==> src/rtl/interrupt_controller.sv <==
// Interrupt controller: rising-edge capture into a pending register,
// CPU-writable mask, fixed lowest-index-first priority, and a
// request/acknowledge/end-of-interrupt handshake with the CPU.
module interrupt_controller #(
  parameter int                 LINES      = 16,
  parameter int                 CODE_WIDTH = 4,
  parameter logic [LINES-1:0]   MASK_RESET = '0
) (
  input  logic                  clk,
  input  logic                  rst_n,
  input  logic [LINES-1:0]      requests,
  input  logic                  mask_we,
  input  logic [LINES-1:0]      mask_wdata,
  input  logic                  intr_ack,
  input  logic                  intr_done,
  output logic                  intr,
  output logic [CODE_WIDTH-1:0] intr_code,
  output logic                  in_service,
  output logic [LINES-1:0]      pending,
  output logic [LINES-1:0]      mask
);

  typedef enum logic [1:0] {
    IDLE,
    REQUESTING,
    SERVICING
  } state_t;

  state_t                state_q;
  logic [LINES-1:0]      prevReq_q;
  logic [LINES-1:0]      pending_q;
  logic [LINES-1:0]      pending_d;
  logic [LINES-1:0]      mask_q;
  logic                  intr_q;
  logic                  inService_q;
  logic [CODE_WIDTH-1:0] intrCode_q;

  logic [LINES-1:0]      rise;
  logic [LINES-1:0]      eligible;
  logic [LINES-1:0]      clr;
  logic [CODE_WIDTH-1:0] winner;
  logic                  ackTaken;

  assign rise     = requests & ~prevReq_q;
  assign eligible = pending_q & mask_q;
  assign ackTaken = (state_q == REQUESTING) && intr_ack;

  // Priority pick: scanning from the top down lets the lowest set bit win.
  always_comb begin
    winner = '0;
    for (int i = LINES - 1; i >= 0; i--) begin
      if (eligible[i]) winner = CODE_WIDTH'(i);
    end
  end

  // Clear only the accepted line; a rise on that line in the same cycle wins.
  always_comb begin
    clr = '0;
    if (ackTaken) clr[intrCode_q] = 1'b1;
    pending_d = (pending_q & ~clr) | rise;
  end

  // Edge-detect history, pending capture and mask register.
  always_ff @(posedge clk or negedge rst_n) begin
    if (!rst_n) begin
      prevReq_q <= '0;
      pending_q <= '0;
      mask_q    <= MASK_RESET;
    end else begin
      prevReq_q <= requests;
      pending_q <= pending_d;
      if (mask_we) mask_q <= mask_wdata;
    end
  end

  // Handshake FSM with registered CPU-facing outputs.
  always_ff @(posedge clk or negedge rst_n) begin
    if (!rst_n) begin
      state_q     <= IDLE;
      intr_q      <= 1'b0;
      intrCode_q  <= '0;
      inService_q <= 1'b0;
    end else begin
      case (state_q)
        IDLE: begin
          if (eligible != '0) begin
            intrCode_q <= winner;
            intr_q     <= 1'b1;
            state_q    <= REQUESTING;
          end
        end
        REQUESTING: begin
          if (intr_ack) begin
            intr_q      <= 1'b0;
            inService_q <= 1'b1;
            state_q     <= SERVICING;
          end
        end
        SERVICING: begin
          if (intr_done) begin
            inService_q <= 1'b0;
            state_q     <= IDLE;
          end
        end
        default: begin
          intr_q      <= 1'b0;
          inService_q <= 1'b0;
          state_q     <= IDLE;
        end
      endcase
    end
  end

  assign intr       = intr_q;
  assign intr_code  = intrCode_q;
  assign in_service = inService_q;
  assign pending    = pending_q;
  assign mask       = mask_q;

endmodule

==> config.mk <==
export PLATFORM = asap7
export DESIGN_NAME = interrupt_controller
export DESIGN_NICKNAME = d
export VERILOG_FILES = /design/src/rtl/interrupt_controller.sv
export SDC_FILE = /design/constraint.sdc
export NUM_CORES = 1
export LEC_CHECK = 0
export BUFFER_PORTS_ARGS = -buffer_cell BUFx3_ASAP7_75t_R
export CAP_MARGIN = 15
export CORE_AREA = 1 1 10.7 8
export CORNER = TC
export DETAILED_ROUTE_END_ITERATION = 16
export DIE_AREA = 0 0 11.7 9
export PLACE_DENSITY = 0.87
export SETUP_SLACK_MARGIN = 50.0
export SLEW_MARGIN = 20
export SYNTH_ARGS = -nofsm -noshare
export SYNTH_HDL_FRONTEND = slang
export SYNTH_SLANG_ARGS = --single-unit
==> constraint.sdc <==
# times in ps, capacitances in fF
create_clock -name clk -period 470 [get_ports clk]
set_input_delay 23.5 -clock clk [delete_from_list [all_inputs] [get_ports clk]]
set_output_delay 23.5 -clock clk [all_outputs]
set_load 5 [all_outputs]
==> impl_metrics.py, run 1 <==
metrics = {
    "setup_path": {
        "crit_path_start_kind": "flop",
        "r2r_end": "intr_code[2]$_DFFE_PN0P_",
        "reg2reg_depth": 5,
        "critPathCaptureType": "flop",
        "required_ps": 527,
        "crit_path_max_fanout": 6,
        "cp-startpoint": "pending[3]$_DFF_PN0_",
        "worst-endpoint-arrival_ps": 327,
        "cp-endpoint": "intr_code[2]$_DFFE_PN0P_",
        "r2r_setup_slack_ps": 199,
        "critical_path.reg2reg.startpoint": "pending[3]$_DFF_PN0_",
        "timing.setup.critical_path_class": "flop to flop",
    },
    "logic_synthesis": {
        "synth.distinct_cells": 26,
        "synth_top_flop_cell": "DFFASRHQNx1",
        "post-synth-top-area-fraction": 0.576,
        "seq_area_frac_synth": 0.576,
        "yosysWarnings": 1,
        "synth_largest_area_cell": "DFFASRHQNx1",
        "postSynthCellCount": 236,
        "synthesized_area_per_cell_sq_um": 0.156,
        "yosys.cell_count.top_type": "DFFASRHQNx1",
        "synth.ff_latch_count": 56,
        "ys_async_sr_fraction": 1.00,
        "yosys-top-cells-area": "DFFASRHQNx1 (58%), AO21x1 (9.0%), AOI21x1 (5.7%)",
        "syn_area_sq_um": 36.8,
        "netlist_top_cells_count": "DFFASRHQNx1 (56), INVx1 (46), AO21x1 (38), NOR2x1 (23), AOI21x1 (18)",
    },
    "placed_design": {
        "final_weighted_congestion_in_routability_driven_placement": 0.593,
        "detailed_place_hpwl_um": 596,
        "placement.io_buffers": 74,
        "place_area_sq_um": 46.7,
    },
    "grt": {
        "grt_first_pass_wirelength_um": 1360,
        "groute.usage.overall": 0.103,
        "grt_max_degree": 57,
        "grt.overflow.total": 0,
        "grt_pass1_vias": 2934,
    },
    "sta": {
        "report.final.slew_viol_count": 0,
        "fin_setup_tns_ps": 0,
        "min_period_ps": 271,
        "clock_skew_ps": 6.87,
        "setup_violations": 0,
        "grt_setup_unrepaired": "no",
        "achievable-frequency_mhz": 3700,
        "finalHoldViolCount": 0,
        "timing.max_slew.rel_slack": 0.431,
        "worst-slew-pin-transition_ps": 182,
        "timing.final.crit_share": 0.576,
    },
    "die": {
        "rows": 25,
        "die-area_sq_um": 105,
        "initial_utilization": 0.565,
        "boundaryPins": 75,
        "core_region_area_sq_um": 65.2,
        "dieWidth_um": 11.7,
        "die_height_um": 9,
    },
    "run_status": {
        "status": "finished clean",
    },
    "clocking": {
        "clock_sinks": 56,
        "clk-insertion-delay-late_ps": 59,
        "tritoncts": "done",
        "clock_tree.htree_level_count": 2,
        "clkTransAtPathRegs_ps": 48,
        "number_of_buffers_added_for_setup_after_cts": 0,
        "cts-buffers-inserted": 5,
        "clock_tree.buffer_depth": 2,
        "post_cts.resized_instances": 0,
        "cts.root.buffer_cell": "BUFx2",
    },
    "route": {
        "firstDrtPassIters": 3,
        "drc": 0,
        "via_per_inst": 6.16,
        "wire_length_per_cell_after_detailed_routing_um": 1.71,
        "routed_wl_um": 855,
        "vias": 3084,
        "drtAntennaViolNets": 0,
        "detail_route.iter0.violations": 46,
    },
    "run": {
        "maxCapViolCount": 0,
    },
    "final_layout": {
        "finish.utilization": 0.820,
        "finish.instance_area_sq_um": 53.5,
        "fillCellCount": 287,
        "final_nets": 488,
        "final_layout_size_suffix_gt1_frac": 0.404,
        "insertedDiodeCount": 0,
        "synthToLayoutAreaGrowth_pct": 45.2,
    },
    "worst_hold_path": {
        "timing.hold.worst.class": "input pin to flop",
    },
    "power_and_ir_drop": {
        "power.density_cell_area_nw_per_um2": 8140,
        "power.clock.fraction": 0.145,
        "power.static_leakage_nw": 38.3,
        "net_switching_mw": 0.178,
        "power.combinational.fraction": 0.431,
        "seq_pwr_share": 0.423,
        "power.ir.vdd_worst_mv": 3.95,
        "post-layout-total-power_mw": 0.436,
        "power.share.switching": 0.408,
        "p_int_mw": 0.258,
    },
}
## power by group through the flow
stage / Combinational [mW] / Sequential, mW / Clock [mW]
after global routing: 0.196 / 0.186 / 0.0665
after floorplan: 0.133 / 0.181 / 0
final: 0.188 / 0.184 / 0.0633
after global placement: 0.174 / 0.188 / 0
after CTS: 0.187 / 0.184 / 0.0634
after detailed placement: 0.175 / 0.189 / 0
## state kept, by name, indices dropped and copies added (netlist names)
register,flops
state_q,2
intr,1
in_service,1
pending,16
prevReq_q,16
mask,16
intr_code,4
## through the flow
stage / worst slack (ps) / std cells / hold slack (ps)
after CTS: 202 / 500 / 0.827
after global routing: 196 / 501 / 0.442
final: 199 / 501 / 2.68
after detailed placement: 206 / 410 / 28.5
after floorplan: 217 / 291 / 2.34
after global placement: 212 / 410 / 28.3
## cells in the final DEF, fill, tap and decap left out, drive strengths merged
cell type / count
AND3: 6
AOI22: 2
AND2: 5
OR3: 3
OA22: 2
AOI21: 18
AO32: 1
AO21: 39
NOR2: 23
BUF: 165
NAND3: 1
OR5: 2
OA222: 1
OA211: 4
INV: 46
AO22: 3
TIEHI: 56
DFFASRHQN: 56
NAND2: 2
OR4: 3
OAI22: 9
OR2: 3
OA33: 1
## what timing repair did
item,CTS,global route
hold endpoints to repair,106,4
hold buffers,83,1
endpoints found under the setup margin,0,0
## cell families (layout without fill, tap and decap cells)
group / Yosys count / in the layout / share of synthesized area
and+or+nand+nor: 48 / 48 / 0.120
DFF: 56 / 56 / 0.576
buffers and inverters: 51 / 211 / 0.0665
AOI/OAI and AO/OA: 80 / 80 / 0.237
other: 1 / 56 / 0.00119
## worst min path at each step
stage / start / endpoint / cells past startpoint
final: intr_ack / in_service$_DFFE_PN0P_ / 3
after global routing: intr_ack / intr$_DFFE_PN0P_ / 4
after CTS: intr_ack / intr$_DFFE_PN0P_ / 4
after detailed placement: requests[15] / prevReq_q[15]$_DFF_PN0_ / 1
after global placement: requests[15] / prevReq_q[15]$_DFF_PN0_ / 1
after floorplan: rst_n / in_service$_DFFE_PN0P_ / 0
## layer usage
metal / routed length, um / track usage / up-vias
M3: 412 / 0.203 / 246
M6: 0 / 0 / 0
M4: 117 / 0.0401 / 44
M7: 0 / 0 / -
M1: - / - / 1158
M5: 40 / 0.0351 / 0
M2: 284 / 0.229 / 1636
## worst max-delay path, stage by stage, from the launching register on
cell	delay, ps
DFFASRHQNx1	90
OAI22x1	29
OR4x1	44
OA211x2	40
OA211x2	39
AO21x2	25
## layout make-up
| class | count | area, sq um | share of cell area |
|---|---|---|---|
| sequential | 56 | 21.2 | 0.397 |
| multi-input combinational | 128 | 13.1 | 0.245 |
| timing repair buffer | 158 | 12.6 | 0.235 |
| tie | 56 | 2.45 | 0.0458 |
| inverter | 46 | 2.01 | 0.0376 |
| tap | 50 | 1.46 | 0.0272 |
| clock buffer | 7 | 0.642 | 0.0120 |
Power figures use the tool's default switching activity.
==> run 2: changes to the inputs <==
CORE_AREA = 1 1 11.6 8.7   (was 1 1 10.7 8)
DIE_AREA = 0 0 12.6 9.7   (was 0 0 11.7 9)
PLACE_DENSITY = 0.78   (was 0.87)
clock period = 220 ps   (was 470 ps; I/O delays follow)
==> run 2 against run 1 <==
Net effect:
- the flow now finishes with violations (setup timing)
- setup slack worse by 230 ps
- combinational power increased to 3.9 times the previous value
- first-iteration DRC count grew 130%
- non-clock buffer count increased by 135
- total power rose to 2.8 times the previous value
- die area up 16%
==> impl_metrics.py, run 2 (synthesis gave the netlist of run 1 again) <==
metrics = {
    "die": {
        "core_region_area_sq_um": 79.6,
        "rows": 28,
        "die_height_um": 9.70,
        "initial_utilization": 0.463,
        "die-area_sq_um": 122,
        "boundaryPins": 75,
        "dieWidth_um": 12.6,
    },
    "run": {
        "maxCapViolCount": 0,
    },
    "route": {
        "drc": 0,
        "routed_wl_um": 1370,
        "firstDrtPassIters": 4,
        "vias": 4105,
        "wire_length_per_cell_after_detailed_routing_um": 2.14,
        "via_per_inst": 6.38,
        "drtAntennaViolNets": 0,
        "detail_route.iter0.violations": 105,
    },
    "grt": {
        "grt_first_pass_wirelength_um": 1820,
        "grt_pass1_vias": 3602,
        "groute.usage.overall": 0.116,
        "grt.overflow.total": 0,
        "grt_max_degree": 57,
    },
    "clocking": {
        "clkTransAtPathRegs_ps": 54,
        "clock_tree.buffer_depth": 2,
        "clock_sinks": 56,
        "cts-buffers-inserted": 5,
        "cts.root.buffer_cell": "BUFx2",
        "clk-insertion-delay-late_ps": 64,
        "clock_tree.htree_level_count": 2,
        "tritoncts": "done",
    },
    "setup_path": {
        "timing.setup.critical_path_class": "flop to flop",
        "critPathCaptureType": "flop",
        "reg2reg_depth": 5,
        "crit_path_max_fanout": 5,
        "critical_path.reg2reg.startpoint": "mask[8]$_DFFE_PN0P_",
        "r2r_setup_slack_ps": -33,
        "crit_path_start_kind": "flop",
        "required_ps": 285,
        "worst-endpoint-arrival_ps": 318,
        "r2r_end": "intr_code[2]$_DFFE_PN0P_",
    },
    "sta": {
        "min_period_ps": 253,
        "finalHoldViolCount": 0,
        "timing.max_slew.rel_slack": 0.604,
        "setup_violations": 12,
        "worst-slew-pin-transition_ps": 127,
        "report.final.slew_viol_count": 0,
        "timing.final.crit_share": 1.15,
        "final_critical_path_setup_slack_ps": -33.4,
        "achievable-frequency_mhz": 3950,
        "clock_skew_ps": 8.01,
        "grt_setup_unrepaired": "yes",
    },
    "final_layout": {
        "layout.cells.most_common_list": "BUFx2 (127), BUFx3 (121), DFFASRHQNx1 (56), TIEHIx1 (56), BUFx6f (50)",
        "synthToLayoutAreaGrowth_pct": 89.4,
        "final_nets": 623,
        "insertedDiodeCount": 0,
        "most_common_cell_after_layout_fill_and_taps_aside": "BUFx2",
        "final_layout_size_suffix_gt1_frac": 0.622,
        "final_cells": 643,
    },
    "worst_hold_path": {
        "worstHoldEndpoint": "intr$_DFFE_PN0P_",
        "hold_path_depth": 5,
        "timing.hold.worst.class": "input pin to flop",
        "hold_path_startpoint": "intr_ack",
    },
    "run_status": {
        "failed_checks": "setup timing",
        "status": "complete, but fails checks",
    },
    "power_and_ir_drop": {
        "power.static_leakage_nw": 65.3,
        "post-layout-total-power_mw": 1.23,
        "power.density_cell_area_nw_per_um2": 17600,
        "power.ir.vdd_worst_mv": 14.3,
    },
    "placed_design": {
        "placement.io_buffers": 74,
        "detailed_place_hpwl_um": 661,
        "final_weighted_congestion_in_routability_driven_placement": 0.579,
        "dpl.cell_count": 459,
    },
}
==> run 2: cell types whose count changed in the layout (fill, tap and decap cells not counted), moves of 3 or more <==
cell,delta
BUFx6f,+50
AND3x1,-5
INVx1,-37
BUFx2,+37
NOR2x1,-3
AND3x4,+5
BUFx3,+47
NOR2x2,+3
INVx3,+14
INVx2,+21
==> run 2: cell type report <==
class	count	area, sq um
Clock inverter	1	0.102
Multi-Input combinational cell	128	14.0
Tap cell	56	1.63
Timing Repair Buffer	293	27.1
Fill cell	271	9.84
Clock buffer	7	0.510
Tie cell	56	2.45
Sequential cell	56	21.2
Inverter	46	2.81
==> run 2: worst max path at each step <==
stage	startpoint	endpoint
finish	mask[8]$_DFFE_PN0P_	intr_code[2]$_DFFE_PN0P_
CTS	mask[8]$_DFFE_PN0P_	intr_code[2]$_DFFE_PN0P_
detailed placement	mask[8]$_DFFE_PN0P_	intr_code[2]$_DFFE_PN0P_
floorplan	mask[3]$_DFFE_PN0P_	intr_code[2]$_DFFE_PN0P_
global placement	mask[8]$_DFFE_PN0P_	intr_code[2]$_DFFE_PN0P_
global route	mask[8]$_DFFE_PN0P_	intr_code[2]$_DFFE_PN0P_
==> run 2: power by group <==
| part | internal (mW) | switching (mW) |
|---|---|---|
| logic | 0.381 | 0.353 |
| clock network | 0.0353 | 0.100 |
| registers | 0.322 | 0.0391 |
==> run 2: worst max-delay path: stages, from the launching register on <==
cell and delay, ps:
DFFASRHQNx1 85, OAI22x1 18, OR4x1 44, OA211x2 42, OA211x2 40, AO21x2 26
==> run 2: through the flow <==
| step | area [sq um] | util | hold WS (ps) | worst slack, ps | setup TNS [ps] |
|---|---|---|---|---|---|
| floorplan | 39.9 | - | -10.2 | -28.7 | -74.9 |
| global placement | 51.3 | 0.644 | 15.7 | -18.8 | -50.4 |
| detailed placement | 51.3 | 0.644 | 15.8 | -22.6 | -68.2 |
| CTS | 66.0 | 0.829 | -24.3 | -19.7 | -59.9 |
| global route | 69.8 | 0.876 | 0.983 | -36.5 | -234 |
| finish | 69.8 | 0.876 | 1.16 | -33.4 | -186 |
==> run 2: per-layer routing <==
metal	vias to the layer above	wire length [um]	GRT usage	part of all wire
M1	1429	-	-	-
M2	2154	407	0.253	0.30
M3	448	728	0.249	0.53
M4	72	194	0.0387	0.14
M5	2	41	0.0214	0.030
M6	0	1	0	0.00073
M7	-	0	0	0
==> run 2: what timing repair did <==
action,in CTS,in global routing
pin swaps,20,3
setup endpoints to repair,60,64
setup buffers,39,14
hold buffers,102,21
resized for setup,131,22
endpoints found under the hold margin,108,72
==> run 3: changes to the inputs <==
CORE_AREA = 3 3 13.6 10.7   (was 1 1 11.6 8.7)
DIE_AREA = 0 0 16.6 13.7   (was 0 0 12.6 9.7)
==> run 3 against run 2 <==
Net effect:
- the run still ends with setup timing unresolved
- clock-buffer cell count increased by 1
- sequential share of layout area rose by 0.35 points
- largest cell class unchanged
- worst hold slack better by 2.8 ps
- global-route usage shrank 5.1 points
- utilization rose by 2.2 points
- final cell count is 0.93% lower
==> impl_metrics.py, run 3 (synthesis gave the netlist of run 1 again) <==
metrics = {
    "die": {
        "boundaryPins": 75,
        "die-area_sq_um": 227,
        "initial_utilization": 0.480,
        "core_region_area_sq_um": 76.8,
        "die_height_um": 13.7,
        "dieWidth_um": 16.6,
        "rows": 27,
    },
    "final_layout": {
        "most_common_cell_after_layout_fill_and_taps_aside": "BUFx2",
        "final_layout_size_suffix_gt1_frac": 0.614,
        "finish.utilization": 0.898,
        "final_nets": 619,
        "final_cells": 637,
        "layout.cells.most_common_list": "BUFx2 (126), BUFx3 (124), DFFASRHQNx1 (56), TIEHIx1 (56), BUFx6f (43)",
        "fillCellCount": 228,
        "synthToLayoutAreaGrowth_pct": 87.2,
        "insertedDiodeCount": 0,
    },
    "grt": {
        "grt.m3_usage": 0.137,
        "grt_first_pass_wirelength_um": 1910,
        "busiest_layer": "M3",
        "groute.usage.overall": 0.0653,
        "groute.layer.m2.usage": 0.125,
        "grt_max_degree": 57,
        "grt.overflow.total": 0,
        "grt_use_m4": 0.0340,
        "grt_pass1_vias": 3602,
    },
    "setup_path": {
        "r2r_setup_slack_ps": -35,
        "crit_path_start_kind": "flop",
        "r2r_end": "intr_code[2]$_DFFE_PN0P_",
        "critPathCaptureType": "flop",
        "required_ps": 279,
        "critical_path.reg2reg.startpoint": "mask[3]$_DFFE_PN0P_",
        "crit_path_max_fanout": 5,
        "worst-endpoint-arrival_ps": 314,
        "reg2reg_depth": 5,
        "timing.setup.critical_path_class": "flop to flop",
    },
    "clocking": {
        "clock_tree.htree_level_count": 2,
        "tritoncts": "done",
        "cts.root.buffer_cell": "BUFx2",
        "clock_sinks": 56,
        "clkTransAtPathRegs_ps": 53,
        "cts-buffers-inserted": 5,
        "clk-insertion-delay-late_ps": 62,
        "clock_tree.buffer_depth": 2,
    },
    "sta": {
        "achievable-frequency_mhz": 3920,
        "setup_violations": 8,
        "timing.final.crit_share": 1.16,
        "timing.max_slew.rel_slack": 0.644,
        "worst-slew-pin-transition_ps": 114,
        "final_critical_path_setup_slack_ps": -35.0,
        "clock_skew_ps": 8.41,
        "grt_setup_unrepaired": "yes",
        "finalHoldViolCount": 0,
        "report.final.slew_viol_count": 0,
        "min_period_ps": 255,
    },
    "route": {
        "routed_wl_um": 1520,
        "via_per_inst": 6.47,
        "firstDrtPassIters": 4,
        "vias": 4124,
        "detail_route.iter0.violations": 77,
        "drc": 0,
        "drtAntennaViolNets": 0,
        "wire_length_per_cell_after_detailed_routing_um": 2.39,
    },
    "power_and_ir_drop": {
        "power.ir.vdd_worst_mv": 11.4,
        "power.density_cell_area_nw_per_um2": 18000,
        "power.static_leakage_nw": 63.9,
    },
    "run_status": {
        "status": "complete, but fails checks",
        "failed_checks": "setup timing",
    },
    "placed_design": {
        "dpl.cell_count": 455,
        "placement.io_buffers": 74,
        "final_weighted_congestion_in_routability_driven_placement": 0.583,
        "detailed_place_hpwl_um": 823,
    },
    "worst_hold_path": {
        "hold_path_startpoint": "intr_ack",
        "worstHoldEndpoint": "intr$_DFFE_PN0P_",
        "hold_path_depth": 5,
        "timing.hold.worst.class": "input pin to flop",
    },
    "run": {
        "maxCapViolCount": 0,
    },
}
run 3: cell types whose count changed in the layout (fill, tap and decap cells not counted), sizes merged:
cell,previous run,this run
BUF,300,297
INV,47,46
run 3: metal layers:
metal / wire length, um / vias up
M7: 0 / -
M6: 0 / 0
M5: 70 / 0
M4: 233 / 60
M3: 767 / 448
M2: 450 / 2195
M1: - / 1421
run 3: cell type report:
type / count / area (sq um) / share of cell area
repair buffers: 289 / 26.1 / 0.379
flip-flops and latches: 56 / 21.2 / 0.308
multi-input cells: 128 / 13.9 / 0.201
inverters: 46 / 2.76 / 0.0400
tie cells: 56 / 2.45 / 0.0355
well taps: 54 / 1.57 / 0.0228
clock buffers: 8 / 0.948 / 0.0137
run 3: per-stage QoR:
stage,cell area (sq um),total power [mW],hold WS [ps],setup slack (ps),setup TNS (ps)
after floorplan,39.9,0.683,-10.2,-28.7,-74.9
after global placement,51.1,0.859,15.9,-16.9,-42.2
after detailed placement,51.1,0.864,16.0,-18.9,-54.2
after CTS,65.5,1.17,-24.4,-19.7,-55.9
after global routing,69.0,1.27,1.78,-36.2,-215
final,69.0,1.24,3.99,-35.0,-183
run 3: worst max-delay path by stage:
stage                     startpoint  depth (start not counted)                       end  slack [ps]
4_1_cts          mask[8]$_DFFE_PN0P_                          5  intr_code[2]$_DFFE_PN0P_         -20
2_1_floorplan    mask[3]$_DFFE_PN0P_                          5  intr_code[2]$_DFFE_PN0P_         -29
6_report         mask[3]$_DFFE_PN0P_                          5  intr_code[2]$_DFFE_PN0P_         -35
5_1_grt          mask[3]$_DFFE_PN0P_                          5  intr_code[2]$_DFFE_PN0P_         -36
3_3_place_gp   pending[15]$_DFF_PN0_                          5  intr_code[2]$_DFFE_PN0P_         -17
3_5_place_dp   pending[15]$_DFF_PN0_                          5  intr_code[2]$_DFFE_PN0P_         -19
run 3: critical path: stages (launching register included):
cell,delay (ps)
DFFASRHQNx1,74
OAI22x1,25
OR4x1,43
OA211x2,42
OA211x2,41
AO21x2,25
run 3: report_power, final:
| part | total [mW] | switching (mW) | internal, mW | leakage, nW |
|---|---|---|---|---|
| Sequential | 0.361 | 0.0389 | 0.322 | 10.4 |
| Combinational | 0.710 | 0.349 | 0.361 | 52.3 |
| Clock | 0.172 | 0.0953 | 0.0766 | 1.19 |
| Total | 1.24 | 0.483 | 0.760 | 63.9 |
run 3: what timing repair did:
action	in CTS	in global routing
setup buffers	38	13
hold buffers	101	22
endpoints found under the hold margin	108	73
pin swaps	16	7
gates resized for setup	118	15
setup endpoints to repair	60	64
